### config.mk
export PLATFORM = ihp-sg13g2
export DESIGN_NAME = mapa_scheduler
export DESIGN_NICKNAME = d
export VERILOG_FILES = /design/src/rtl/mapa_scheduler.sv
export SDC_FILE = /design/constraint.sdc
export NUM_CORES = 1
export LEC_CHECK = 0
export ABC_AREA = 1
export BUFFER_PORTS_ARGS = -buffer_cell sg13g2_buf_2
export CORE_MARGIN = 20
export CORE_UTILIZATION = 54
export CTS_CLUSTER_DIAMETER = 60
export DETAILED_ROUTE_END_ITERATION = 10
export PLACE_DENSITY_LB_ADDON = 0.15
export SKIP_CTS_REPAIR_TIMING = 1
export SLEW_MARGIN = 20
export SYNTH_ARGS = -nofsm -noshare
export SYNTH_HDL_FRONTEND = slang
export SYNTH_SLANG_ARGS = --single-unit
### constraint.sdc
create_clock -name clk -period 1.8 [get_ports clk]
set_clock_uncertainty 0.15 [all_clocks]
set_input_delay 0.18 -clock clk [delete_from_list [all_inputs] [get_ports clk]]
set_output_delay 0.18 -clock clk [all_outputs]
set_load 0.01 [all_outputs]
### src/rtl/mapa_scheduler.sv
// Round-robin time-multiplexer of two 7-bit patterns onto one display path.
// All outputs are registered from next-state (1-cycle latency); hold freezes the dwell counter and blocks only expiry-based switching.
module mapa_scheduler #(
    parameter int         DWELL = 4,
    parameter int         CNT_W = 16,
    parameter logic [6:0] BLANK = 7'b1111111
) (
    input  logic       clk,
    input  logic       reset,
    input  logic       req0,
    input  logic       req1,
    input  logic [6:0] mapa0,
    input  logic [6:0] mapa1,
    input  logic       hold,
    output logic       sel,
    output logic [6:0] out,
    output logic       grant0,
    output logic       grant1,
    output logic       slot_tick
);

    typedef enum logic [1:0] {
        IDLE  = 2'd0,
        SHOW0 = 2'd1,
        SHOW1 = 2'd2
    } state_t;

    localparam logic [CNT_W-1:0] CNT_LAST = CNT_W'(DWELL - 1);

    state_t           state, state_nxt;
    logic [CNT_W-1:0] cnt, cnt_nxt;
    logic             last, last_nxt;
    logic             tick_nxt;

    always_ff @(posedge clk or posedge reset) begin
        if (reset) begin
            state     <= IDLE;
            cnt       <= '0;
            last      <= 1'b1;
            sel       <= 1'b0;
            out       <= BLANK;
            grant0    <= 1'b0;
            grant1    <= 1'b0;
            slot_tick <= 1'b0;
        end else begin
            state     <= state_nxt;
            cnt       <= cnt_nxt;
            last      <= last_nxt;
            slot_tick <= tick_nxt;
            grant0    <= (state_nxt == SHOW0);
            grant1    <= (state_nxt == SHOW1);
            // sel keeps its previous value while idle
            if (state_nxt == SHOW0)
                sel <= 1'b0;
            else if (state_nxt == SHOW1)
                sel <= 1'b1;
            out <= (state_nxt == SHOW0) ? mapa0 :
                   (state_nxt == SHOW1) ? mapa1 : BLANK;
        end
    end

    always_comb begin
        state_nxt = state;
        cnt_nxt   = cnt;
        tick_nxt  = 1'b0;
        case (state)
            IDLE: begin
                cnt_nxt = '0;
                if (req0 && req1)
                    state_nxt = last ? SHOW0 : SHOW1;
                else if (req0)
                    state_nxt = SHOW0;
                else if (req1)
                    state_nxt = SHOW1;
                else
                    state_nxt = IDLE;
            end
            SHOW0: begin
                // losing the request takes priority over dwell and hold
                if (!req0) begin
                    cnt_nxt   = '0;
                    state_nxt = req1 ? SHOW1 : IDLE;
                end else if (!hold) begin
                    if (cnt == CNT_LAST) begin
                        cnt_nxt   = '0;
                        tick_nxt  = 1'b1;
                        state_nxt = req1 ? SHOW1 : SHOW0;
                    end else begin
                        cnt_nxt = cnt + 1'b1;
                    end
                end
            end
            SHOW1: begin
                if (!req1) begin
                    cnt_nxt   = '0;
                    state_nxt = req0 ? SHOW0 : IDLE;
                end else if (!hold) begin
                    if (cnt == CNT_LAST) begin
                        cnt_nxt   = '0;
                        tick_nxt  = 1'b1;
                        state_nxt = req0 ? SHOW0 : SHOW1;
                    end else begin
                        cnt_nxt = cnt + 1'b1;
                    end
                end
            end
            default: begin
                state_nxt = IDLE;
                cnt_nxt   = '0;
            end
        endcase
    end

    always_comb begin
        last_nxt = last;
        if (state_nxt == SHOW0 && state != SHOW0)
            last_nxt = 1'b0;
        else if (state_nxt == SHOW1 && state != SHOW1)
            last_nxt = 1'b1;
    end

endmodule

Word level (Yosys, flattened, before mapping)
Cells that the tools add are included.

storage, ports and cells
  bits in writable memories = 0
  memories = 0
  latch bits = 0
  ROM bits = 0
  bits in registers = 30
  output and inout bits = 11

operators by class
  $lt $le $gt $ge = 0
  divide/modulo/power cells = 0
  equal/unequal tests = 7
  reduce and logical (&&, ||, !) cells = 6
  multiplexer cells = 30
  $add $sub $neg = 1
  multiply operators = 0
  shifts and indexed selects = 0
  bitwise operators = 0

operators with widths
  cell                     number
  $mux W16                 4
  $pmux W16 S2             1
  $mux W2                  12
  $add A16 B1 Y16 const B  1
  $eq A16 B2 Y1 const B    1
  $mux W7                  2
  $mux W1                  9
  $pmux W2 S3              1
  $eq A2 B1 Y1 const B     2
  $eq A2 B2 Y1 const B     2
  $reduce_bool A2 Y1       2
  $logic_and A1 B1 Y1      3
  $logic_not A2 Y1         1
  $ne A2 B1 Y1 const B     1
  $ne A2 B2 Y1 const B     1
  $pmux W1 S2              1

Depth between registers and ports, before layout
Gate-level depths: netlist (run 1).

  depth in word-level cells = 9
  mapped depth = 12

Least setup slack after synthesis (run 1)
Ideal clock, no wire load.

  path kind = input -> register
  from = input port hold
  to = register cnt[15]
  stages on the path = 10
  setup slack = 0.243 ns
  setup time = 0.119 ns
  path buffers = 0
  data arrival time = 1.288 ns
  path through = inv_4 > nand3_1 > nor3_2 > nand4_1 > nor3_2 > nand4_1 > nor3_2 > nand2_2 > nand2b_2 > nor2b_2

between the ends
  word-level cells in the longest chain between the ends = 3

ends and longest elaborated chain
  what                         line  text
  start: declaration           14    input logic hold,
  $mux W16 *                   n/a
  $mux W16 (on tied branches)  n/a
  $pmux W16 S2 *               n/a
  net cnt_nxt[15]              31    logic [CNT_W-1:0] cnt, cnt_nxt;
  end signal: assignment       47    cnt <= cnt_nxt;
  end: declaration             31

Mark *: on every way through the listed nets, which the timed path passes. The rest lies on a longest branch.
A chain may end at the register's enable or synchronous reset.

Worst setup path in the final report (run 1)
  from = register cnt[1]
  to = register cnt[15]

between the ends
  word-level cells in the longest chain between the ends = 5

ends and longest elaborated chain
  what                                                     line    text
  $add A16 B1 Y16 / $eq A16 B2 Y1 (equally long branches)  n/a
  $mux W16 *                                               84, 98
  $mux W16 *                                               83      end else if (!hold) begin
  $mux W16 (on tied branches)                              94, 80
  $pmux W16 S2 *                                           66      case (state)
  net cnt_nxt[15]                                          31

Marks and branches as above.

==> results.txt, run 1 <==
Status: finished clean
CP Launch Type: register
Clock Root Buffer: buf_2
Period utilization: 95.1%
Largest cells by area after synthesis: dfrbpq_1, nor2_1, inv_1
Port Buf Inserts: 29
Post-synthesis compound-gate area fraction: 6.84%
Maximum vdd drop: 5.52 mV
WS Path Type: reg2reg
Vias: 1152
Max-slew violation count: 0
Synth Register Bits: 28
Antenna diode count: 0
CP top delay family: simple AND/OR/NAND/NOR gates
Worst Path Max Fanout: 4
Crit path cell chain: nand3_1 > nor3_2 > nand4_1 > nor3_2 > nand4_1 > nor3_2 > nand2_2 > nand2b_2 > nor2b_2
Largest family of logic cells by synthesized area: simple AND/OR/NAND/NOR gates
P_int: 1.20 mW
Vias in the first global route: 1055
Total power: 1.56 mW
Final Non-Filler Cells: 217
Clk slew on worst S/H paths: 0.07 ns
Multi-input logic area: 873 um2
Post-synthesis sequential area ratio: 56.2%
DP HPWL: 3.23 mm
Combinational power share: 23.3%
Largest net degree at the start of global routing: 9
Gpl congestion: 0.607
Slew @ Worst Pin: 0.222 ns
Fillers: 203
CTS sink cnt: 28
Relative slew slack: 91.1%
Die Span X: 107 um
Pins over their fanout limit: 0
Num CTS Buffers: 5
Net Sw Power: 0.356 mW
Endpoints failing hold: 0
Fin crit period: 1.71 ns
Clock Power Share: 11.1%
DR iter-0 viols: 52
Drt drc: 0
Worst path most repeated cell: nor3_2
Crit-path max cell delay: 0.23 ns
H-tree depth: 2
Mux share of post-synthesis cell area: 0%
DIE HEIGHT: 107 um
HP Class: in2reg
Routed wire per std cell: 19.6 um
Maxcap violations: 0
Rows: 17
Final setup fails: 0
Lkg Pwr: 97.8 nW
Placement Setup Slack: 0.0820 ns
Final setup margin: 0.0876 ns
Mapped Area: 2440 um2
Die area: 11500 um2
Total Routing Usage GR: 5.16%
Critical path capture point type: register
Total congestion overflow: 0
Share of layout cells above drive strength 1: 18.9%
Post-synthesis average cell area: 15.1 um2
Seq. cell area: 1370 um2
Antenna Nets Post-Route: 0
DR vias/cell: 5.31
Xor-xnor portion of the synthesized cell area: 0%
Sequential fraction of design power: 65.6%
Clock buffer depth: 2
Worst path slowest cell: nand4_1
Fin nets: 238
# IOs: 30
Share of the synthesized area in the top cell type: 56.2%
Routed Wire Length: 4.26 mm
Buf/Inv on CP: 0
Post-Syn Nets: 181
Well Taps: 0
DRT Pass-1 Iters: 4
Critical path arrival: 1.65 ns
CTS tree: built
Area growth syn-to-layout: 23.3%
Switching fraction of total power: 22.9%
WP data required: 1.74 ns
Netlist cell types: 20
Yosys warning count: 1
RSZ-0062 raised after global routing: yes
Core Box Area: 4290 um2
Global-route wire length before repair: 6.26 mm
Starting density of the core: 57.0%
Dpl cells: 199
Total power per unit cell area: 516 nW/um2
Simple-Gate Fraction of Synth Area: 28.9%
Cell taking the most area after synthesis: dfrbpq_1
Syn Inst Count: 162
Clock Latency Late Sink: 0.21 ns
Max frequency: 0.584 GHz
Initial antenna violation count: 0
## sequential cells by signal, indices dropped and copies added (netlist names)
signal,cells
slot_tick,1
state,1
cnt,16
out,7
last,1
sel,1
grant1,1
## per-layer routing
metal	routed length [um]	up-vias	GRT usage (%)
Metal1	-	643	-
Metal2	2380	483	13.1
Metal3	1760	26	8.13
Metal4	110	0	0
Metal5	0	-	0
## per-stage QoR
| step | setup TNS [ns] | hold slack, ns | util, % | cell area, um2 |
|---|---|---|---|---|
| 4_1_cts | 0 | -0.0559 | 65.5 | 2810 |
| 5_1_grt | -0.0352 | 0.00660 | 70.2 | 3010 |
| 6_report | 0 | 0.0000874 | 70.2 | 3010 |
| 2_1_floorplan | 0 | 0.111 | - | 2440 |
| 3_5_place_dp | 0 | 0.136 | 64.5 | 2760 |
| 3_3_place_gp | 0 | 0.129 | 64.5 | 2760 |
## worst register-to-register path, delay by kind of cell, from the launching register on
kind / cells / stage delay [ns]
DFF: 1 / 0.21
and+or+nand+nor: 9 / 1.23
## cells in the mapped netlist (all sizes together)
cell type  number
inv            34
dfrbpq         28
nor2           26
nor3           18
nand2          12
o21ai          12
nand3           9
nand2b          8
a21oi           5
nor2b           3
and2            2
nand4           2
a21o            1
buf             1
nor4            1
## final timing paths
kind                           from  endpoint  slack, ns  cells past startpoint
max in group asynchronous     reset    cnt[1]       1.03                      3
hold reg to reg                 sel       sel       0.16                      2
setup / recovery             cnt[1]   cnt[15]       0.09                      9
setup reg to reg             cnt[1]   cnt[15]       0.09                      9
min in group asynchronous     reset  state[0]       0.18                      2
hold / removal             mapa1[3]    out[3]    0.00009                      3
## kinds of logic after synthesis
family | Yosys count
AO/OA/AOI/OAI | 18
buffers and inverters | 35
flip-flops | 28
AND/OR/NAND/NOR | 81
## cells in the final DEF, fill, tap and decap left out
cell and count:
nor2_1 26, nand2_1 11, inv_4 1, nor3_1 15
nor2b_1 2, and2_1 2, buf_2 34, nor2b_2 1
dfrbpq_1 28, nor3_2 3, o21ai_1 12, nand2_2 1
a21o_1 1, inv_1 33, nand4_1 2, buf_1 10
nor4_1 1, a21oi_1 5, dlygate4sd3_1 12, nand3_1 9
nand2b_1 7, nand2b_2 1
## power by group through the flow
stage	Sequential, mW	Combinational, mW	Clock [mW]
finish	1.02	0.363	0.172
global route	1.02	0.405	0.200
CTS	1.02	0.348	0.178
detailed placement	1.04	0.348	0
global placement	1.04	0.337	0
floorplan	1.04	0.193	0
## final cells by class
class | instances | area share, %
timing repair buffer | 51 | 17.7
inverter | 34 | 6.33
sequential | 28 | 45.5
clock buffer | 5 | 1.51
multi-input combinational | 99 | 29.0
Note: power is estimated with default switching activity, not from simulation.
==> run 2: changes to the inputs <==
==> constraint.sdc (replaced) <==
create_clock -name clk -period 1.8 [get_ports clk]
set_clock_uncertainty 0.15 [all_clocks]
set_input_delay 0.09 -clock clk [delete_from_list [all_inputs] [get_ports clk]]
set_output_delay 0.09 -clock clk [all_outputs]
set_load 0.01 [all_outputs]
==> results.txt, run 2 (synthesis results as in run 1) <==
Status: finished with violations
Failing checks: setup timing
Antenna diode count: 0 (unchanged)
DP HPWL: 3.32 mm (+2.8%)
# IOs: 30 (unchanged)
Worst-case reg-to-reg path depth: 9 (unchanged)
Initial antenna violation count: 0 (unchanged)
Critical path arrival: 1.77 ns (+0.12 ns)
Maximum vdd drop: 4.18 mV (-24%)
Antenna Nets Post-Route: 0 (unchanged)
Critical path capture point type: register
Final Non-Filler Cells: 227 (+4.6%)
Worst path slowest cell: nand4_1
Hold path start: hold
Vias in the first global route: 1111 (+5.3%)
Period utilization: 102% (+6.6 points)
DRT Pass-1 Iters: 4 (unchanged)
HP Class: in2reg
Vias: 1215 (+5.5%)
Clock Latency Late Sink: 0.20 ns (about the same)
Largest regs: cnt x16, out x7
Worst Path Max Fanout: 4 (unchanged)
Crit path cell chain: nand3_1 > nor3_2 > nand4_1 > nor3_2 > nand4_1 > nor3_2 > nand2_2 > nand2b_2 > nor2b_2
Starting density of the core: 57.0% (unchanged)
Commonest non-fill, non-tap cell in the layout: buf_2
Slew @ Worst Pin: 0.232 ns (+0.0101 ns)
Pins over their fanout limit: 0 (unchanged)
WL Metal3: 1.83 mm (+4.1%)
Most flop-heavy register: cnt
Critical path origin: cnt[0]
WS Path Type: reg2reg
H-tree depth: 2 (unchanged)
Dpl cells: 198 (-0.50%)
DR iter-0 viols: 88 (+69%)
Post-layout util: 73.1% (+2.9 points)
Num CTS Buffers: 5 (unchanged)
Routed wire per std cell: 19.8 um (+1.2%)
Post-DP Area: 2760 um2 (-0.26%)
Total power: 1.56 mW (+0.54%)
Crit-path max cell delay: 0.24 ns (about the same)
Gpl congestion: 0.606 (-0.13%)
CTS sink cnt: 28 (unchanged)
CP Depth: 9 (unchanged)
Final setup margin: -0.0314 ns (-0.119 ns)
DR vias/cell: 5.35 (+0.82%)
Max frequency: 0.546 GHz (-6.5%)
Metal4 routed WL: 252 um (+130%)
Endpoints failing hold: 0 (unchanged)
Rows: 17 (unchanged)
R2r startpoint: cnt[0]
Maxcap violations: 0 (unchanged)
Clk slew on worst S/H paths: 0.07 ns (about the same)
Metal2 Routed Length: 2.41 mm (+1.2%)
WP data required: 1.74 ns (about the same)
Share of layout cells above drive strength 1: 19.4% (+0.49 points)
Fillers: 175 (-14%)
Max reg flops: 16 (unchanged)
Final instance area: 3140 um2 (+4.1%)
Total power per unit cell area: 499 nW/um2 (-3.4%)
CP top delay family: simple AND/OR/NAND/NOR gates
Fin nets: 248 (+4.2%)
R2r setup slk: -0.03 ns (-0.12 ns)
Clock Root Buffer: buf_2
Lkg Pwr: 96.4 nW (-1.4%)
DR top layer: Metal5
Total congestion overflow: 0 (unchanged)
Well Taps: 0 (unchanged)
Die area: 11500 um2 (unchanged)
Buf/Inv on CP: 0 (unchanged)
CTS tree: built
Final setup fails: 1 (+1)
Max-slew violation count: 0 (unchanged)
Routed Wire Length: 4.50 mm (+5.9%)
Total Routing Usage GR: 5.50% (+0.34 points)
DIE HEIGHT: 107 um (unchanged)
Die Span X: 107 um (unchanged)
Final setup TNS: -0.0314 ns (-0.0314 ns)
RSZ-0062 raised after global routing: yes
Commonest non-fill, non-tap cells in the layout: buf_2, inv_1, nor2_1, dfrbpq_1
CP Capture Point: cnt[15]
Area growth syn-to-layout: 28.4%
Port Buf Inserts: 29 (unchanged)
Clock buffer depth: 2 (unchanged)
Global-route wire length before repair: 6.62 mm (+5.7%)
R2R Path End: cnt[15]
Drt drc: 0 (unchanged)
Core Box Area: 4290 um2 (unchanged)
CP Launch Type: register
Largest net degree at the start of global routing: 9 (unchanged)
Relative slew slack: 90.7% (-0.40 points)
Worst path most repeated cell: nor3_2
Fin crit period: 1.83 ns (+0.119 ns)
[run 2: changes by cell type in the layout (fill, tap and decap cells not counted), sizes merged]
cell,previous run,this run
dlygate4sd3,12,16
buf,44,50
[run 2: layout make-up]
type                    count  area, um2  area share (%)
multi-input cells          99        884            28.2
flip-flops and latches     28       1380            43.9
clock buffers               5       45.4            1.45
repair buffers             61        640            20.4
inverters                  34        191            6.08
[run 2: how the worst min path moves through the flow]
stage	cells after the start	end	slack, ns
finish	5	cnt[0]	0.03
global route	5	cnt[0]	0.05
CTS	2	out[1]	-0.15
detailed placement	2	out[1]	0.08
global placement	2	out[2]	0.08
floorplan	1	out[0]	0.02
[run 2: worst reg2reg max path, stage delays in order, from the launching register on]
cell	delay, ns
dfrbpq_2	0.21
nand3_1	0.14
nor3_2	0.14
nand4_1	0.24
nor3_2	0.18
nand4_1	0.23
nor3_2	0.21
nand2_2	0.10
nand2b_2	0.04
nor2b_2	0.09
[run 2: per-stage QoR]
step           setup WS (ns)  hold slack [ns]
2_1_floorplan          0.245           0.0213
3_3_place_gp           0.146           0.0819
3_5_place_dp          0.0443           0.0821
4_1_cts              0.00856           -0.150
5_1_grt               -0.115           0.0486
6_report             -0.0314           0.0328
[run 2: layer usage]
layer	up-vias	GRT usage, %
Metal5	-	0
Metal4	2	0.522
Metal3	47	8.72
Metal2	500	13.4
Metal1	666	-
[run 2: power breakdown]
group	switching, mW	internal [mW]
registers	0.0258	0.995
logic	0.220	0.154
clock network	0.112	0.0558
total	0.358	1.21
==> run 3: changes to the inputs <==
--- a/config.mk
+++ b/config.mk
@@ -7,8 +7,11 @@
 export LEC_CHECK = 0
 export ABC_AREA = 1
 export BUFFER_PORTS_ARGS = -buffer_cell sg13g2_buf_2
+export CAP_MARGIN = 0
+export CELL_PAD_IN_SITES_DETAIL_PLACEMENT = 0
+export CELL_PAD_IN_SITES_GLOBAL_PLACEMENT = 2
 export CORE_MARGIN = 20
-export CORE_UTILIZATION = 54
+export CORE_UTILIZATION = 34
 export CTS_CLUSTER_DIAMETER = 60
 export DETAILED_ROUTE_END_ITERATION = 10
 export PLACE_DENSITY_LB_ADDON = 0.15
==> results.txt, run 3 (synthesis results as in run 1) <==
Crit path cell chain: nand3_1 > nor3_2 > nand4_1 > buf_2 > nor3_2 > nand4_1 > nor3_2 > nand2_2 > nand2b_2 > nor2b_2
Combinational power share: 22.8% (-1.2 points)
Metal2 Routed Length: 2.81 mm (+17%)
Clock buffer depth: 2 (unchanged)
Fin nets: 244 (-1.6%)
Max-slew violation count: 0 (unchanged)
Initial antenna violation count: 0 (unchanged)
Vias: 1168 (-3.9%)
Clock Power Share: 14.1% (+3.4 points)
Pins over their fanout limit: 0 (unchanged)
Fin crit period: 1.63 ns (-0.202 ns)
DP HPWL: 3.70 mm (+11%)
Metal4 routed WL: 101 um (-60%)
Status: finished clean
Final setup TNS: 0 ns (+0.0314 ns)
Global-route wire length before repair: 7.39 mm (+12%)
DRT Pass-1 Iters: 4 (unchanged)
Num CTS Buffers: 5 (unchanged)
H-tree depth: 2 (unchanged)
Dpl cells: 200 (+1.0%)
CTS sink cnt: 28 (unchanged)
DR iter-0 viols: 49 (-44%)
Commonest non-fill, non-tap cell in the layout: inv_1
Commonest non-fill, non-tap cells in the layout: inv_1, buf_2, dfrbpq_1, nor2_1, dlygate4sd3_1
Worst Path Max Fanout: 4 (unchanged)
Port Buf Inserts: 29 (unchanged)
Well Taps: 0 (unchanged)
Worst path slowest cell: dfrbpq_1
Drt drc: 0 (unchanged)
HP Class: in2reg
Total congestion overflow: 0 (unchanged)
Core Box Area: 6710 um2 (+56%)
Clock Latency Late Sink: 0.19 ns (about the same)
Clk slew on worst S/H paths: 0.05 ns (-0.02 ns)
Relative slew slack: 90.0% (-0.78 points)
Lkg Pwr: 237 nW (+150%)
Critical path arrival: 1.56 ns (-0.21 ns)
Share of layout cells above drive strength 1: 19.3% (-0.10 points)
Starting density of the core: 36.4% (-21 points)
WP data required: 1.73 ns (about the same)
Maximum vdd drop: 2.34 mV (-44%)
Fillers: 415 (+140%)
Routed Wire Length: 4.92 mm (+9.3%)
Largest net degree at the start of global routing: 9 (unchanged)
Final Non-Filler Cells: 223 (-1.8%)
Vias in the first global route: 1186 (+6.8%)
Net Sw Power: 0.371 mW (+3.8%)
Switching fraction of total power: 22.8% (-0.071 points)
Most flop-heavy register: cnt
DR vias/cell: 5.24 (-2.1%)
Total Routing Usage GR: 4.25% (-1.2 points)
Endpoints failing hold: 0 (unchanged)
Rows: 21 (+4)
Post-layout util: 46.7% (-26 points)
RSZ-0062 raised after global routing: no
Crit-path max cell delay: 0.20 ns (-0.04 ns)
Period utilization: 90.5% (-11 points)
DIE HEIGHT: 125 um (+16%)
Die Span X: 125 um (+16%)
Maxcap violations: 0 (unchanged)
Gpl congestion: 0.522 (-14%)
Routed wire per std cell: 22.1 um (+11%)
# IOs: 30 (unchanged)
Antenna diode count: 0 (unchanged)
Total power per unit cell area: 520 nW/um2 (+4.2%)
Max reg flops: 16 (unchanged)
Worst path most repeated cell: nor3_2
P_int: 1.26 mW (+4.2%)
Largest regs: cnt x16, out x7
CTS tree: built
WS Path Type: reg2reg
Worst hold slack: 0.0329 ns (+0.000135 ns)
Area growth syn-to-layout: 28.2%
Slew @ Worst Pin: 0.252 ns (+0.0194 ns)
Antenna Nets Post-Route: 0 (unchanged)
WL Metal3: 2.01 mm (+9.5%)
Sequential fraction of design power: 63.1% (-2.2 points)
CP Launch Type: register
Die area: 15600 um2 (+35%)
Clock Root Buffer: buf_4
Max frequency: 0.614 GHz (+12%)
Final setup fails: 0 (-1)
Critical path capture point type: register
==> run 3: cell types whose count changed in the layout (fill, tap and decap cells not counted), sizes merged <==
cell | previous run | this run
buf | 50 | 46
==> run 3: final timing paths <==
kind	start	to	slack, ns	cells past startpoint
max	cnt[0]	cnt[15]	0.17	10
min	hold	cnt[0]	0.03	5
max reg2reg	cnt[0]	cnt[15]	0.17	10
min reg2reg	sel	sel	0.15	2
max in group asynchronous	reset	cnt[1]	1.09	3
min in group asynchronous	reset	cnt[13]	0.09	2
==> run 3: routing by layer <==
layer / vias to the layer above / part of all wire (%) / global-route usage (%)
Metal3: 15 / 41 / 6.90
Metal1: 658 / - / -
Metal4: 0 / 2.1 / 0
Metal5: - / 0 / 0
Metal2: 495 / 57 / 10.5
==> run 3: layout make-up <==
| class | count | area [um2] | area share (%) |
|---|---|---|---|
| Clock buffer | 5 | 72.6 | 2.32 |
| Inverter | 34 | 191 | 6.08 |
| Multi-Input combinational cell | 99 | 884 | 28.2 |
| Sequential cell | 28 | 1370 | 43.8 |
| Timing Repair Buffer | 57 | 613 | 19.6 |
==> run 3: per-stage QoR <==
step                      area, um2  power (mW)  worst slack (ns)
after floorplan                2440        1.23             0.245
after global placement         2770        1.39             0.186
after detailed placement       2770        1.40             0.154
after CTS                      2840        1.63             0.127
after global routing           3130        1.72            0.0296
final                          3130        1.63             0.170
==> run 3: power groups by stage <==
stage          Combinational, mW  Clock (mW)  Sequential [mW]
2_1_floorplan              0.193           0             1.04
3_3_place_gp               0.350           0             1.04
4_1_cts                    0.358       0.240             1.03
5_1_grt                    0.425       0.260             1.03
6_report                   0.371       0.230             1.03
3_5_place_dp               0.361           0             1.04
==> run 3: worst max-delay path, delay by kind of cell (launching register included) <==
kind                   cells  cell delay [ns]
DFF                        1             0.20
buffers and inverters      1             0.12
and+or+nand+nor            9             1.05
